`config.mk`:
```
export PLATFORM = ihp-sg13g2
export DESIGN_NAME = rhs_session_sequencer_flat
export DESIGN_NICKNAME = d
export VERILOG_FILES = /design/src/rtl/rhs_pkg.sv /design/src/rtl/rhs_session_sequencer_if.sv /design/src/rtl/rhs_busy_waiter.sv /design/src/rtl/rhs_session_sequencer.sv /design/src/flat_wrapper.sv
export SDC_FILE = /design/constraint.sdc
export NUM_CORES = 1
export LEC_CHECK = 0
export BUFFER_PORTS_ARGS = -buffer_cell sg13g2_buf_2
export CELL_PAD_IN_SITES_DETAIL_PLACEMENT = 2
export CELL_PAD_IN_SITES_GLOBAL_PLACEMENT = 2
export CORE_MARGIN = 22
export CORE_UTILIZATION = 38
export DETAILED_ROUTE_END_ITERATION = 7
export GPL_TIMING_DRIVEN = 0
export PLACE_DENSITY = 0.83
export SYNTH_ARGS = -nofsm -noshare
export SYNTH_HDL_FRONTEND = slang
export SYNTH_SLANG_ARGS = --single-unit
export TNS_END_PERCENT = 1
```
`constraint.sdc`:
```
create_clock -name clk -period 2.25 [get_ports clk]
set_input_delay 0.225 -clock clk [delete_from_list [all_inputs] [get_ports clk]]
set_output_delay 0.225 -clock clk [all_outputs]
set_load 0.05 [all_outputs]
```
`src/rtl/rhs_pkg.sv`:
```
// Shared types and sizing for the rhs_256 session sequencer.
package rhs_pkg;
  localparam int NUM_CHIPS         = 16;
  localparam int CHANNELS_PER_CHIP = 16;
  localparam int CH_W              = 12;
  localparam int SCALE_W           = 2;

  typedef enum logic [2:0] {
    S_IDLE      = 3'd0,
    S_CFG_PULSE = 3'd1,
    S_CFG_WAIT  = 3'd2,
    S_REC       = 3'd3,
    S_ZC_PULSE  = 3'd4,
    S_ZC_WAIT   = 3'd5,
    S_ZC_NEXT   = 3'd6
  } state_e;

  typedef enum logic [2:0] {
    P_IDLE, P_QUIET, P_SETUP, P_PULSE, P_ACK, P_BUSY
  } wait_phase_e;

  function automatic logic zc_range_ok(input logic [CH_W-1:0] first,
                                       input logic [CH_W-1:0] last,
                                       input int num_ch);
    return (first <= last) && ({{(32-CH_W){1'b0}}, last} < num_ch);
  endfunction
endpackage

```
`src/rtl/rhs_session_sequencer_if.sv`:
```
// Host request/status and rhs_256 control signals of the session sequencer.
interface rhs_session_sequencer_if;
  import rhs_pkg::*;
  logic               host_config_req;
  logic               host_record_req;
  logic               host_zcheck_req;
  logic [CH_W-1:0]    host_zc_first;
  logic [CH_W-1:0]    host_zc_last;
  logic [SCALE_W-1:0] host_zc_scale;
  logic               rhs_busy;
  logic               config_start;
  logic               record_start;
  logic               zcheck_start;
  logic [CH_W-1:0]    zcheck_global_channel;
  logic [SCALE_W-1:0] zcheck_scale;
  logic               configured;
  logic               zc_ch_done;
  logic               sweep_done;
  logic               req_error;
  logic [2:0]         state_dbg;

  modport master (
    output host_config_req, host_record_req, host_zcheck_req,
           host_zc_first, host_zc_last, host_zc_scale, rhs_busy,
    input  config_start, record_start, zcheck_start, zcheck_global_channel,
           zcheck_scale, configured, zc_ch_done, sweep_done, req_error, state_dbg
  );

  modport slave (
    input  host_config_req, host_record_req, host_zcheck_req,
           host_zc_first, host_zc_last, host_zc_scale, rhs_busy,
    output config_start, record_start, zcheck_start, zcheck_global_channel,
           zcheck_scale, configured, zc_ch_done, sweep_done, req_error, state_dbg
  );
endinterface

```
`src/rtl/rhs_busy_waiter.sv`:
```
// Start-pulse timer and rhs_busy handshake shared by config and zcheck; go -> start_pulse after one setup cycle
// (optionally preceded by a quiet gap). No backpressure: missing ack or stuck busy ends the operation via no_ack/timeout.
module rhs_busy_waiter
  import rhs_pkg::*;
#(
  parameter int START_PULSE_CYC = 16,
  parameter int BUSY_ACK_CYC    = 64,
  parameter int TIMEOUT_CYC     = 2**22
) (
  input  logic clk,
  input  logic rstn,
  input  logic go,
  input  logic quiet,
  input  logic rhs_busy,
  output logic start_pulse,
  output logic pulse_done,
  output logic done,
  output logic no_ack,
  output logic timeout
);
  localparam int CNT_W = $clog2(TIMEOUT_CYC + 2*BUSY_ACK_CYC + START_PULSE_CYC + 1);

  wait_phase_e      phase_q, phase_d;
  logic [CNT_W-1:0] cnt_q, cnt_d;

  always_ff @(posedge clk or negedge rstn) begin
    if (!rstn) begin
      phase_q <= P_IDLE;
      cnt_q   <= '0;
    end else begin
      phase_q <= phase_d;
      cnt_q   <= cnt_d;
    end
  end

  always_comb begin
    phase_d     = phase_q;
    cnt_d       = cnt_q;
    start_pulse = 1'b0;
    pulse_done  = 1'b0;
    done        = 1'b0;
    no_ack      = 1'b0;
    timeout     = 1'b0;
    case (phase_q)
      P_IDLE: if (go) begin
        phase_d = quiet ? P_QUIET : P_SETUP;
        cnt_d   = '0;
      end
      P_QUIET: if (cnt_q == CNT_W'(2*BUSY_ACK_CYC - 1)) begin
        phase_d = P_SETUP;
        cnt_d   = '0;
      end else cnt_d = cnt_q + 1'b1;
      P_SETUP: begin
        phase_d = P_PULSE;
        cnt_d   = '0;
      end
      P_PULSE: begin
        start_pulse = 1'b1;
        if (cnt_q == CNT_W'(START_PULSE_CYC - 1)) begin
          pulse_done = 1'b1;
          phase_d    = P_ACK;
          cnt_d      = '0;
        end else cnt_d = cnt_q + 1'b1;
      end
      P_ACK: if (rhs_busy) begin
        // The acknowledging cycle already counts towards the busy budget.
        phase_d = P_BUSY;
        cnt_d   = CNT_W'(1);
      end else if (cnt_q == CNT_W'(BUSY_ACK_CYC - 1)) begin
        no_ack  = 1'b1;
        phase_d = P_IDLE;
      end else cnt_d = cnt_q + 1'b1;
      P_BUSY: if (!rhs_busy) begin
        done    = 1'b1;
        phase_d = P_IDLE;
      end else if (cnt_q == CNT_W'(TIMEOUT_CYC)) begin
        timeout = 1'b1;
        phase_d = P_IDLE;
      end else cnt_d = cnt_q + 1'b1;
      default: phase_d = P_IDLE;
    endcase
  end
endmodule

```
`src/rtl/rhs_session_sequencer.sv`:
```
// Sequences config/record/zcheck-sweep operations of rhs_256; host request -> start pulse in 2 cycles, no queuing:
// conflicting or early requests raise req_error. RECORD_RESUME_EN lets a zcheck sweep interrupt and resume recording.
module rhs_session_sequencer
  import rhs_pkg::*;
#(
  parameter int NUM_CHANNELS    = 256,
  parameter int START_PULSE_CYC = 16,
  parameter int BUSY_ACK_CYC    = 64,
  parameter int TIMEOUT_CYC     = 2**22
) (
  input logic                    clk,
  input logic                    rstn,
  rhs_session_sequencer_if.slave bus
);
  state_e             state_q, state_d;
  logic [CH_W-1:0]    chan_q, chan_d, last_q, last_d;
  logic [SCALE_W-1:0] scale_q, scale_d;
  logic configured_q, configured_d, record_start_q, record_start_d;
  logic err_q, err_d, rec_req_prev_q, rec_req_prev_d;
  logic wait_go, wait_quiet, wait_start_pulse, wait_pulse_done, wait_done, wait_no_ack, wait_timeout;
  logic zc_ok;

  assign zc_ok = zc_range_ok(bus.host_zc_first, bus.host_zc_last, NUM_CHANNELS);

  rhs_busy_waiter #(
    .START_PULSE_CYC(START_PULSE_CYC), .BUSY_ACK_CYC(BUSY_ACK_CYC), .TIMEOUT_CYC(TIMEOUT_CYC)
  ) u_waiter (
    .clk(clk), .rstn(rstn), .go(wait_go), .quiet(wait_quiet), .rhs_busy(bus.rhs_busy),
    .start_pulse(wait_start_pulse), .pulse_done(wait_pulse_done), .done(wait_done),
    .no_ack(wait_no_ack), .timeout(wait_timeout)
  );

`ifdef RECORD_RESUME_EN
  logic resume_q, resume_d;
  always_ff @(posedge clk or negedge rstn) begin
    if (!rstn) resume_q <= 1'b0;
    else       resume_q <= resume_d;
  end
`endif

  always_ff @(posedge clk or negedge rstn) begin
    if (!rstn) begin
      state_q        <= S_IDLE;
      chan_q         <= '0;
      last_q         <= '0;
      scale_q        <= '0;
      configured_q   <= 1'b0;
      record_start_q <= 1'b0;
      err_q          <= 1'b0;
      rec_req_prev_q <= 1'b0;
    end else begin
      state_q        <= state_d;
      chan_q         <= chan_d;
      last_q         <= last_d;
      scale_q        <= scale_d;
      configured_q   <= configured_d;
      record_start_q <= record_start_d;
      err_q          <= err_d;
      rec_req_prev_q <= rec_req_prev_d;
    end
  end

  always_comb begin
    state_d        = state_q;
    chan_d         = chan_q;
    last_d         = last_q;
    scale_d        = scale_q;
    configured_d   = configured_q;
    record_start_d = 1'b0;
    rec_req_prev_d = bus.host_record_req;
    wait_go        = 1'b0;
    wait_quiet     = 1'b0;
    err_d          = (state_q != S_IDLE) && (state_q != S_REC) &&
                     (bus.host_config_req || bus.host_zcheck_req);
`ifdef RECORD_RESUME_EN
    resume_d       = resume_q;
`endif
    case (state_q)
      S_IDLE: begin
        if (bus.host_config_req) begin
          state_d = S_CFG_PULSE;
          wait_go = 1'b1;
        end else if (bus.host_zcheck_req) begin
          if (!configured_q || !zc_ok) err_d = 1'b1;
          else begin
            state_d = S_ZC_PULSE;
            wait_go = 1'b1;
            chan_d  = bus.host_zc_first;
            last_d  = bus.host_zc_last;
            scale_d = bus.host_zc_scale;
`ifdef RECORD_RESUME_EN
            resume_d = 1'b0;
`endif
          end
        end else if (bus.host_record_req) begin
          // Record is a level: flag the unconfigured case only on its rising edge.
          if (configured_q) state_d = S_REC;
          else if (!rec_req_prev_q) err_d = 1'b1;
        end
      end
      S_CFG_PULSE: if (wait_pulse_done) state_d = S_CFG_WAIT;
      S_CFG_WAIT: begin
        if (wait_done) begin
          state_d      = S_IDLE;
          configured_d = 1'b1;
        end else if (wait_no_ack || wait_timeout) begin
          state_d = S_IDLE;
          err_d   = 1'b1;
          if (wait_timeout) configured_d = 1'b0;
        end
      end
      S_REC: begin
        record_start_d = bus.host_record_req;
        if (bus.host_config_req) err_d = 1'b1;
        if (!bus.host_record_req) begin
          state_d = S_IDLE;
          if (bus.host_zcheck_req) err_d = 1'b1;
        end else if (bus.host_zcheck_req) begin
`ifdef RECORD_RESUME_EN
          if (!zc_ok) err_d = 1'b1;
          else begin
            record_start_d = 1'b0;
            state_d        = S_ZC_PULSE;
            wait_go        = 1'b1;
            wait_quiet     = 1'b1;
            resume_d       = 1'b1;
            chan_d         = bus.host_zc_first;
            last_d         = bus.host_zc_last;
            scale_d        = bus.host_zc_scale;
          end
`else
          err_d = 1'b1;
`endif
        end
      end
      S_ZC_PULSE: if (wait_pulse_done) state_d = S_ZC_WAIT;
      S_ZC_WAIT: begin
        if (wait_done) state_d = S_ZC_NEXT;
        else if (wait_no_ack || wait_timeout) begin
          state_d = S_IDLE;
          err_d   = 1'b1;
        end
      end
      S_ZC_NEXT: begin
        if (chan_q == last_q) begin
          state_d = S_IDLE;
`ifdef RECORD_RESUME_EN
          if (resume_q && bus.host_record_req) state_d = S_REC;
`endif
        end else begin
          chan_d  = chan_q + 1'b1;
          state_d = S_ZC_PULSE;
          wait_go = 1'b1;
        end
      end
      default: state_d = S_IDLE;
    endcase
  end

  assign bus.config_start          = (state_q == S_CFG_PULSE) && wait_start_pulse;
  assign bus.zcheck_start          = (state_q == S_ZC_PULSE) && wait_start_pulse;
  assign bus.record_start          = record_start_q;
  assign bus.zcheck_global_channel = chan_q;
  assign bus.zcheck_scale          = scale_q;
  assign bus.configured            = configured_q;
  assign bus.zc_ch_done            = (state_q == S_ZC_NEXT);
  assign bus.sweep_done            = (state_q == S_ZC_NEXT) && (chan_q == last_q);
  assign bus.req_error             = err_q;
  assign bus.state_dbg             = state_q;
endmodule

```
`src/flat_wrapper.sv`:
```
// flat-port wrapper written by rule: the top's interface ports become plain ports
module rhs_session_sequencer_flat import rhs_pkg::*;
#(
  parameter int NUM_CHANNELS    = 256,
  parameter int START_PULSE_CYC = 16,
  parameter int BUSY_ACK_CYC    = 64,
  parameter int TIMEOUT_CYC     = 2**22
)
  (clk, rstn, bus_host_config_req, bus_host_record_req, bus_host_zcheck_req, bus_host_zc_first, bus_host_zc_last, bus_host_zc_scale, bus_rhs_busy, bus_config_start, bus_record_start, bus_zcheck_start, bus_zcheck_global_channel, bus_zcheck_scale, bus_configured, bus_zc_ch_done, bus_sweep_done, bus_req_error, bus_state_dbg);
  rhs_session_sequencer_if bus_i ();
  input logic clk;
  input logic rstn;
  input wire logic [$bits(bus_i.host_config_req)-1:0] bus_host_config_req;
  input wire logic [$bits(bus_i.host_record_req)-1:0] bus_host_record_req;
  input wire logic [$bits(bus_i.host_zcheck_req)-1:0] bus_host_zcheck_req;
  input wire logic [$bits(bus_i.host_zc_first)-1:0] bus_host_zc_first;
  input wire logic [$bits(bus_i.host_zc_last)-1:0] bus_host_zc_last;
  input wire logic [$bits(bus_i.host_zc_scale)-1:0] bus_host_zc_scale;
  input wire logic [$bits(bus_i.rhs_busy)-1:0] bus_rhs_busy;
  output wire logic [$bits(bus_i.config_start)-1:0] bus_config_start;
  output wire logic [$bits(bus_i.record_start)-1:0] bus_record_start;
  output wire logic [$bits(bus_i.zcheck_start)-1:0] bus_zcheck_start;
  output wire logic [$bits(bus_i.zcheck_global_channel)-1:0] bus_zcheck_global_channel;
  output wire logic [$bits(bus_i.zcheck_scale)-1:0] bus_zcheck_scale;
  output wire logic [$bits(bus_i.configured)-1:0] bus_configured;
  output wire logic [$bits(bus_i.zc_ch_done)-1:0] bus_zc_ch_done;
  output wire logic [$bits(bus_i.sweep_done)-1:0] bus_sweep_done;
  output wire logic [$bits(bus_i.req_error)-1:0] bus_req_error;
  output wire logic [$bits(bus_i.state_dbg)-1:0] bus_state_dbg;
  assign bus_i.host_config_req = bus_host_config_req;
  assign bus_i.host_record_req = bus_host_record_req;
  assign bus_i.host_zcheck_req = bus_host_zcheck_req;
  assign bus_i.host_zc_first = bus_host_zc_first;
  assign bus_i.host_zc_last = bus_host_zc_last;
  assign bus_i.host_zc_scale = bus_host_zc_scale;
  assign bus_i.rhs_busy = bus_rhs_busy;
  assign bus_config_start = bus_i.config_start;
  assign bus_record_start = bus_i.record_start;
  assign bus_zcheck_start = bus_i.zcheck_start;
  assign bus_zcheck_global_channel = bus_i.zcheck_global_channel;
  assign bus_zcheck_scale = bus_i.zcheck_scale;
  assign bus_configured = bus_i.configured;
  assign bus_zc_ch_done = bus_i.zc_ch_done;
  assign bus_sweep_done = bus_i.sweep_done;
  assign bus_req_error = bus_i.req_error;
  assign bus_state_dbg = bus_i.state_dbg;
  rhs_session_sequencer #(.NUM_CHANNELS(NUM_CHANNELS), .START_PULSE_CYC(START_PULSE_CYC), .BUSY_ACK_CYC(BUSY_ACK_CYC), .TIMEOUT_CYC(TIMEOUT_CYC)) u_core (.clk(clk), .rstn(rstn), .bus(bus_i));
endmodule
```
==> impl_metrics.ini, run 1 <==
[cts]
clock_sinks = 59
cts_made_buffers = 17
clkSlewWorstSetupHoldPaths_ps = 30
htreeDepth = 4
clockRootBuffer = buf_4
clockBufferDepth = 2
clk_latency_ps = 330
cts_tree = done

[status]
violations = fanout limit
status = finished with violations

[place]
dpl_cell_area_um2 = 7810
dpl.hpwl_um = 14500
place.gp.congestion = 0.521
port_buffers = 54

[grt]
grt-ovfl-total = 0
antenna_found_initial = 0
grt_pass1_wl_um = 29400
grt_max_degree = 17
grt_pass1_vias = 4129
grt_usage = 0.0777

[logic_synthesis]
yosysMostFrequentCell = dfrbpq_1
synth_top_area_frac = 0.405
synth_top_area_cell = dfrbpq_1
ys_ff_latch = 59
syn-cell-area_um2 = 7140
yosysSeqAreaShare = 0.405
syn-instance-count = 472
postSynthAreaPerCell_um2 = 15.1
synth.top_cells.by_count = dfrbpq_1 (59), o21ai_1 (46), nand3_1 (32)
synthFlopType = dfrbpq_1
yosys_warnings = 1
yosysUniqueCellTypes = 34
synth_nets = 504
synth_area_leaders = dfrbpq_1 (40%), o21ai_1 (5.8%), xor2_1 (4.3%)

[critical_path]
required_ps = 2430
end_kind = flop
slowest_stage = nor4_1
crit_path_max_incr_delay_ps = 750
crit_family = simple AND/OR/NAND/NOR gates
crit_fanout = 8
crit_arrival_ps = 2320
cp.buffers_inverters = 4
path_cells = buf_2 -> buf_1 -> nor4_1 -> nand2_2 -> buf_2 -> buf_1 -> a221oi_1
worstSetupStartpointType = flop
critical_path_class = reg -> reg

[layout]
post-route-util = 0.446
antennaDiodeCount = 0
fin_nets = 609
area_delta_synth_final_pct = 16.3
fin_area_um2 = 8310
drive_gt1_frac = 0.179

[sta]
fin_setup_tns_ps = 0
worst_pin_slew_ps = 912
drv_slew = 0
setup_viol = 0
rsz0062_at_grt = false
final.min_clock_period_ps = 2140
period_share = 0.952
finalHoldViolations = 0
whs_ps = 98.3
relSlewSlack = 0.636
drv_fanout = 1
finalClockSkew_ps = 3.52
max_freq_mhz = 467

[route]
drt_iter0_drc = 213
wl_metal2_um = 10600
wl_metal4_um = 429
remaining_drc_errors = 0
via_per_inst = 6.55
vias = 3800
routed_wl_um = 18900
wl_per_cell_um = 32.6
ant_nets = 0
wl_metal3_um = 7890
drtPass1Iterations = 4

[die]
num_io_pins = 56
die_y_um = 181
well_tap_count = 0
start_util = 0.384
rows = 36
die_x_um = 181
core_area_um2 = 18600
die_area_um2 = 32800

[power]
power_leakage_uw = 0.675
vdd_ir_drop_max_mv = 5.83
fin_total_pwr_uw = 3960
power_density_nw_per_um2 = 476

[job]
cap_violations = 0

[worst_hold_path]
hold_path_class = in -> reg
[where the power goes]
group | switching [uW] | internal, uW | total (uW)
Clock | 332 | 541 | 873
Sequential | 153 | 1690 | 1840
Combinational | 783 | 459 | 1240
[area by class of cell]
type | instances | area [um^2]
Fill cell | 1241 | 10300
Multi-Input combinational cell | 361 | 3790
Sequential cell | 59 | 2890
Timing Repair Buffer | 86 | 744
Clock buffer | 17 | 392
Buffer | 26 | 321
Inverter | 26 | 143
Clock inverter | 5 | 27.2
[cell families after synthesis]
kind of cell	share of synthesized area
AO/OA/AOI/OAI	0.152
XOR/XNOR	0.0488
buffers and inverters	0.0650
flip-flops	0.405
multiplexers	0.0279
AND/OR/NAND/NOR	0.302
[placed cells by master, fill, tap and decap left out, types with 10 or more instances in the layout]
cell type  synthesis  routed
a21o_1            20      20
buf_1              9      36
nor4_1            13      13
nand2b_1          22      22
inv_1             25      30
and2_1            13      13
o21ai_1           46      46
buf_8              3      19
nand3_1           32      32
dfrbpq_1          59      59
nor3_1            24      24
mux2_1            11      11
buf_2              9      66
a221oi_1          11      11
nand2_1           31      31
nand3b_1          11      11
or2_1             10      10
xor2_1            21      21
nor2_1            26      26
a21oi_1           21      21
[per-stage QoR]
step | setup WS (ps) | instances
after detailed placement | -179 | 551
final | 108 | 580
after CTS | 4.24 | 577
after global placement | 108 | 526
after global routing | 5.07 | 580
after floorplan | 326 | 472
[metal layers]
metal / track usage / share of wire
Metal2: 0.206 / 0.56
Metal3: 0.116 / 0.42
Metal4: 0 / 0.023
Metal5: 0 / 0
[sequential cells by signal (all words and copies together), names as in the netlist]
register / count
u_core.rec_req_prev_q: 1
u_core.u_waiter.cnt_q: 23
u_core.bus.req_error: 1
u_core.bus.zcheck_scale: 2
u_core.bus.configured: 1
u_core.last_q: 12
u_core.bus.record_start: 1
u_core.bus.state_dbg: 3
u_core.bus.zcheck_global_channel: 12
u_core.u_waiter.phase_q: 3
[repair_timing]
action | CTS | global route
endpoints found under the setup margin | 10 | 10
gates cloned | 0 | 0
endpoints found under the hold margin | 1 | 0
pin swaps | 3 | 2
hold buffers | 1 | 0
gates resized for setup | 0 | 3
setup buffers | 3 | 3
[final timing paths]
path / start / to / slack (ps) / cells after the start
worst max-delay path: u_core.bus.state_dbg[2] / u_core.bus.zcheck_global_channel[5] / 110 / 7
worst min-delay path: bus_host_zc_scale[0] / u_core.bus.zcheck_scale[0] / 100 / 2
worst max register to register: u_core.bus.state_dbg[2] / u_core.bus.zcheck_global_channel[5] / 110 / 7
worst min register to register: u_core.last_q[11] / u_core.last_q[11] / 280 / 1
max in group asynchronous: rstn / u_core.bus.zcheck_global_channel[10] / 1390 / 4
min in group asynchronous: rstn / u_core.last_q[8] / 260 / 2
No activity file was read; power rests on OpenSTA's default activity.
==> run 2: changes to the inputs <==
ABC_AREA = 1   (was unset)
CORE_UTILIZATION = 39   (was 38)
PLACE_DENSITY = 0.89   (was 0.83)
clock period = 2.6 ns   (was 2.25 ns; I/O delays follow)
==> run 2 against run 1 <==
  * Global-route usage grew 0.16 points
  * Core utilization grew 2.4 points
  * Count of clock-buffer cells in the layout is the same
  * Design area shrank 4.0%
  * Sequential share of layout area grew 1.5 points
  * Cell count grew 7.1%
  * Non-clock buffer count shrank 17
  * Via count shrank 2.4%
  * The flow still finishes with violations (fanout limit)
  * Die area shrank 5.2%
  * Hold slack gained 22 ps
  * Critical endpoint is now u_core.u_waiter.cnt_q[17]
==> impl_metrics.ini, run 2 <==
[grt]
grt_pass1_wl_um = 28000
antenna_found_initial = 0
grt_pass1_vias = 4107
grt_usage = 0.0793
grt-ovfl-total = 0
grt_max_degree = 17

[layout]
multi_input_area_um2 = 3410
drive_gt1_frac = 0.145
fill_cells = 1182
largest_register_ffs = 23
antennaDiodeCount = 0
layout_commonest_cell = nand2_1
fin_nets = 650
seq_area_um2 = 2890
layout_common_cells = nand2_1 (105), inv_1 (72), nor2_1 (65)
regMostFlops = u_core.u_waiter.cnt_q
area_delta_synth_final_pct = 16.7

[logic_synthesis]
yosysSeqAreaShare = 0.423
syn-cell-area_um2 = 6830
postSynthAreaPerCell_um2 = 13.1
synth_top_area_frac = 0.423
synth.top_cells.by_count = nand2_1 (105), inv_1 (67), nor2_1 (65)
syn-instance-count = 520
synthFlopType = dfrbpq_1
ys_ff_latch = 59
synth_nets = 552
yosysMostFrequentCell = nand2_1
yosys_warnings = 1
synth_top_area_cell = dfrbpq_1
yosysUniqueCellTypes = 31
synth_area_leaders = dfrbpq_1 (42%), nand2_1 (11%), nor2_1 (6.9%)

[die]
rows = 34
core_area_um2 = 17000
die_y_um = 176
start_util = 0.403
die_area_um2 = 31100
well_tap_count = 0
num_io_pins = 56
die_x_um = 176

[power]
fin_total_pwr_uw = 3130
power_density_nw_per_um2 = 392
power_leakage_uw = 0.581
vdd_ir_drop_max_mv = 17.1

[critical_path]
cpMostUsedCell = buf_1
worstSetupStartpointType = flop
critical_path_class = reg -> reg
crit_arrival_ps = 2500
slowest_stage = dfrbpq_1
required_ps = 2800
path_cells = xnor2_1 -> nand3_1 -> nor4_2 -> a21oi_2 -> nor4_1 -> a21oi_1 -> buf_8 -> buf_1 -> inv_4 -> buf_2 -> buf_4 -> buf_1 -> nand2_1 -> o21ai_1
crit_fanout = 8
crit_path_max_incr_delay_ps = 240
reg2reg_slack_ps = 290
end_kind = flop

[sta]
period_share = 0.887
rsz0062_at_grt = false
finalHoldViolations = 0
setup_viol = 0
relSlewSlack = 0.877
max_freq_mhz = 434
finalClockSkew_ps = 5.20
fin_setup_tns_ps = 0
drv_fanout = 1
final.min_clock_period_ps = 2310
worst_pin_slew_ps = 309
drv_slew = 0

[worst_hold_path]
hold_path_class = in -> reg

[route]
drtPass1Iterations = 4
wl_per_cell_um = 28.9
drt_iter0_drc = 137
wl_metal2_um = 10100
top_layer = Metal4
wl_metal3_um = 7470
ant_nets = 0
routed_wl_um = 18000
vias = 3710
wl_metal4_um = 342
via_per_inst = 5.97
remaining_drc_errors = 0

[cts]
clkSlewWorstSetupHoldPaths_ps = 30
htreeDepth = 4
cts_tree = done
clockBufferDepth = 2
clk_latency_ps = 340
clockRootBuffer = buf_4
cts_made_buffers = 17
clock_sinks = 59

[place]
place.gp.congestion = 0.503
port_buffers = 55
dpl.hpwl_um = 14200

[status]
status = finished with violations
violations = fanout limit

[job]
cap_violations = 0
==> run 2: cell families (layout without fill, tap and decap cells) <==
logic type	after synthesis	in the layout	synth area share
AND/OR/NAND/NOR	251	251	0.297
AO/OA/AOI/OAI	96	96	0.133
buffers and inverters	85	186	0.0837
flip-flops	59	59	0.423
XOR/XNOR	26	26	0.0553
multiplexers	3	3	0.00797
==> run 2: layer usage <==
metal	vias up	track usage
Metal2	1719	0.207
Metal3	56	0.120
Metal4	0	0.000730
Metal5	-	0
Metal1	1935	-
==> run 2: worst paths after layout <==
| kind | start | to | cells after the start |
|---|---|---|---|
| worst min register to register | u_core.last_q[9] | u_core.last_q[9] | 1 |
| max in group asynchronous | rstn | u_core.u_waiter.cnt_q[2] | 4 |
| worst max-delay path | u_core.bus.zcheck_global_channel[10] | u_core.u_waiter.cnt_q[17] | 14 |
| min in group asynchronous | rstn | u_core.rec_req_prev_q | 2 |
| worst min-delay path | bus_host_zc_scale[0] | u_core.bus.zcheck_scale[0] | 2 |
| worst max register to register | u_core.bus.zcheck_global_channel[10] | u_core.u_waiter.cnt_q[17] | 14 |
==> run 2: metrics by stage <==
| step | worst slack [ps] | std cells | area, um^2 | hold slack (ps) | utilization |
|---|---|---|---|---|---|
| final | 295 | 621 | 7970 | 120 | 0.470 |
| after global routing | 71.6 | 621 | 7970 | 87.8 | 0.470 |
| after CTS | 114 | 619 | 7920 | 10.6 | 0.467 |
| after detailed placement | 35.3 | 597 | 7490 | 276 | 0.441 |
| after global placement | 762 | 575 | 7330 | 274 | 0.432 |
| after floorplan | 946 | 520 | 6830 | 265 | - |
==> run 2: what timing repair did <==
| item | in CTS | in global routing |
|---|---|---|
| endpoints found under the hold margin | 0 | 1 |
| gates resized for setup | 1 | 4 |
| pin swaps | 0 | 1 |
| setup buffers | 0 | 1 |
| hold buffers | 0 | 1 |
| endpoints found under the setup margin | 3 | 9 |
==> run 2: layout make-up <==
cell class | instances | share of cell area
Multi-Input combinational cell | 376 | 0.427
Sequential cell | 59 | 0.363
Timing Repair Buffer | 79 | 0.0858
Clock buffer | 17 | 0.0492
Inverter | 69 | 0.0480
Buffer | 16 | 0.0237
Clock inverter | 5 | 0.00341
==> run 2: critical path: cells and delay by family, from the launching register on <==
kind | cells | cell delay [ps]
AO/OA/AOI/OAI | 3 | 360
XOR/XNOR | 1 | 120
buffers and inverters | 6 | 790
AND/OR/NAND/NOR | 4 | 670
flip-flops | 1 | 240
==> run 2: power by group <==
| part | total [uW] | switching (uW) | internal (uW) |
|---|---|---|---|
| Clock | 746 | 277 | 469 |
| Combinational | 869 | 580 | 290 |
| Sequential | 1510 | 103 | 1410 |
| Total | 3130 | 960 | 2170 |
==> run 3: changes to the inputs <==
clock period = 2.76 ns   (was 2.6 ns; I/O delays follow)
==> run 3 against run 2 <==
  * The flow still finishes with violations (fanout limit)
  * Sequential power down 6%
  * Critical path depth did not move
  * Wire length shrank 0.69%
  * Design area decreased by 0.66%
  * Clock skew barely moved
  * Critical endpoint unchanged
  * Largest cell class unchanged
==> impl_metrics.ini, run 3 (synthesized netlist as in run 2, its figures left out) <==
[status]
status = finished with violations
violations = fanout limit

[power]
power_leakage_uw = 0.583
fin_total_pwr_uw = 2940
vdd_ir_drop_max_mv = 16.1
power_density_nw_per_um2 = 371

[critical_path]
slowest_stage = dfrbpq_1
endpoint = u_core.u_waiter.cnt_q[17]
path_depth = 14
crit_family = buffers and inverters
crit_start = u_core.bus.zcheck_global_channel[11]
path_cells = xnor2_1 -> nand3_1 -> nor4_1 -> a21oi_1 -> nor4_1 -> a21oi_1 -> buf_8 -> buf_1 -> inv_4 -> buf_1 -> buf_4 -> buf_1 -> nand2_1 -> o21ai_1
end_kind = flop
reg2reg_slack_ps = 270
critical_path_class = reg -> reg
cpMostUsedCell = buf_1
crit_path_max_incr_delay_ps = 230
worstReg2RegEnd = u_core.u_waiter.cnt_q[17]
worstSetupStartpointType = flop
rr_startpoint = u_core.bus.zcheck_global_channel[11]
crit_fanout = 8
reg2reg_depth = 14
crit_arrival_ps = 2690
cp.buffers_inverters = 6
required_ps = 2960

[cts]
htreeDepth = 4
clockBufferDepth = 2
clockRootBuffer = buf_4
cts_tree = done
clkSlewWorstSetupHoldPaths_ps = 30
cts_made_buffers = 17
clock_sinks = 59
clk_latency_ps = 340

[die]
die_x_um = 176
num_io_pins = 56
core_area_um2 = 17000
start_util = 0.403
rows = 34
die_y_um = 176
die_area_um2 = 31100
well_tap_count = 0

[route]
drtPass1Iterations = 5
routed_wl_um = 17800
wl_metal3_um = 7440
drt_iter0_drc = 139
via_per_inst = 5.98
wl_metal4_um = 439
vias = 3704
wl_metal2_um = 9960
ant_nets = 0
remaining_drc_errors = 0
wl_per_cell_um = 28.8

[sta]
max_freq_mhz = 402
finalClockSkew_ps = 5.21
fin_ws_ps = 273
final.min_clock_period_ps = 2490
worst_pin_slew_ps = 308
fin_setup_tns_ps = 0
drv_fanout = 1
finalHoldViolations = 0
relSlewSlack = 0.877
period_share = 0.901
rsz0062_at_grt = false
setup_viol = 0
whs_ps = 36.8
drv_slew = 0

[layout]
area_delta_synth_final_pct = 15.9
layout_commonest_cell = nand2_1
drive_gt1_frac = 0.139
fin_nets = 648
largest_register_ffs = 23
regMostFlops = u_core.u_waiter.cnt_q
layout_common_cells = nand2_1 (105), inv_1 (72), nor2_1 (65)
antennaDiodeCount = 0

[grt]
grt_pass1_vias = 4106
grt_pass1_wl_um = 28000
grt-ovfl-total = 0
grt_usage = 0.0793
antenna_found_initial = 0
grt_max_degree = 17

[worst_hold_path]
hold_path_class = in -> reg
hold_depth = 1

[job]
cap_violations = 0

[place]
place_ws_ps = 195
place.gp.congestion = 0.503
port_buffers = 55
dpl.hpwl_um = 14200
run 3: cell count changes in the layout (fill, tap and decap cells not counted), sizes merged:
cell and delta:
buf -1, dlygate4sd3 -1
run 3: power by group:
| part | total (uW) | internal [uW] | switching [uW] |
|---|---|---|---|
| sequential | 1420 | 1330 | 96.9 |
| clock | 703 | 442 | 261 |
| combinational | 810 | 271 | 540 |
run 3: layer usage:
layer / vias to the layer above / part of all wire / track usage
Metal4: 0 / 0.025 / 0.000730
Metal1: 1929 / - / -
Metal3: 64 / 0.42 / 0.120
Metal5: - / 0 / 0
Metal2: 1711 / 0.56 / 0.207
run 3: cell type report:
| class | instances | area [um^2] |
|---|---|---|
| inverter | 69 | 383 |
| multi-input combinational | 376 | 3380 |
| clock buffer | 17 | 392 |
| clock inverter | 5 | 27.2 |
| sequential | 59 | 2890 |
| buffer | 16 | 189 |
| timing repair buffer | 77 | 659 |
| fill | 1180 | 9050 |
run 3: per-stage QoR:
step / cells / area (um^2) / utilization
floorplan: 520 / 6830 / -
global placement: 575 / 7330 / 0.432
detailed placement: 597 / 7490 / 0.441
CTS: 619 / 7910 / 0.466
global route: 619 / 7920 / 0.467
finish: 619 / 7920 / 0.467
run 3: repair_timing:
action,4_1_cts,5_1_grt
hold endpoints to repair,0,0
endpoints found under the setup margin,0,7
hold buffers,0,0
setup buffers,0,0
gates resized for setup,0,1
run 3: worst min-delay path by stage:
| stage | from | endpoint |
|---|---|---|
| after CTS | bus_host_record_req | u_core.rec_req_prev_q |
| after detailed placement | u_core.last_q[10] | u_core.last_q[10] |
| after global placement | u_core.last_q[11] | u_core.last_q[11] |
| after floorplan | u_core.last_q[8] | u_core.last_q[8] |
| final | bus_host_record_req | u_core.rec_req_prev_q |
| after global routing | bus_host_record_req | u_core.rec_req_prev_q |
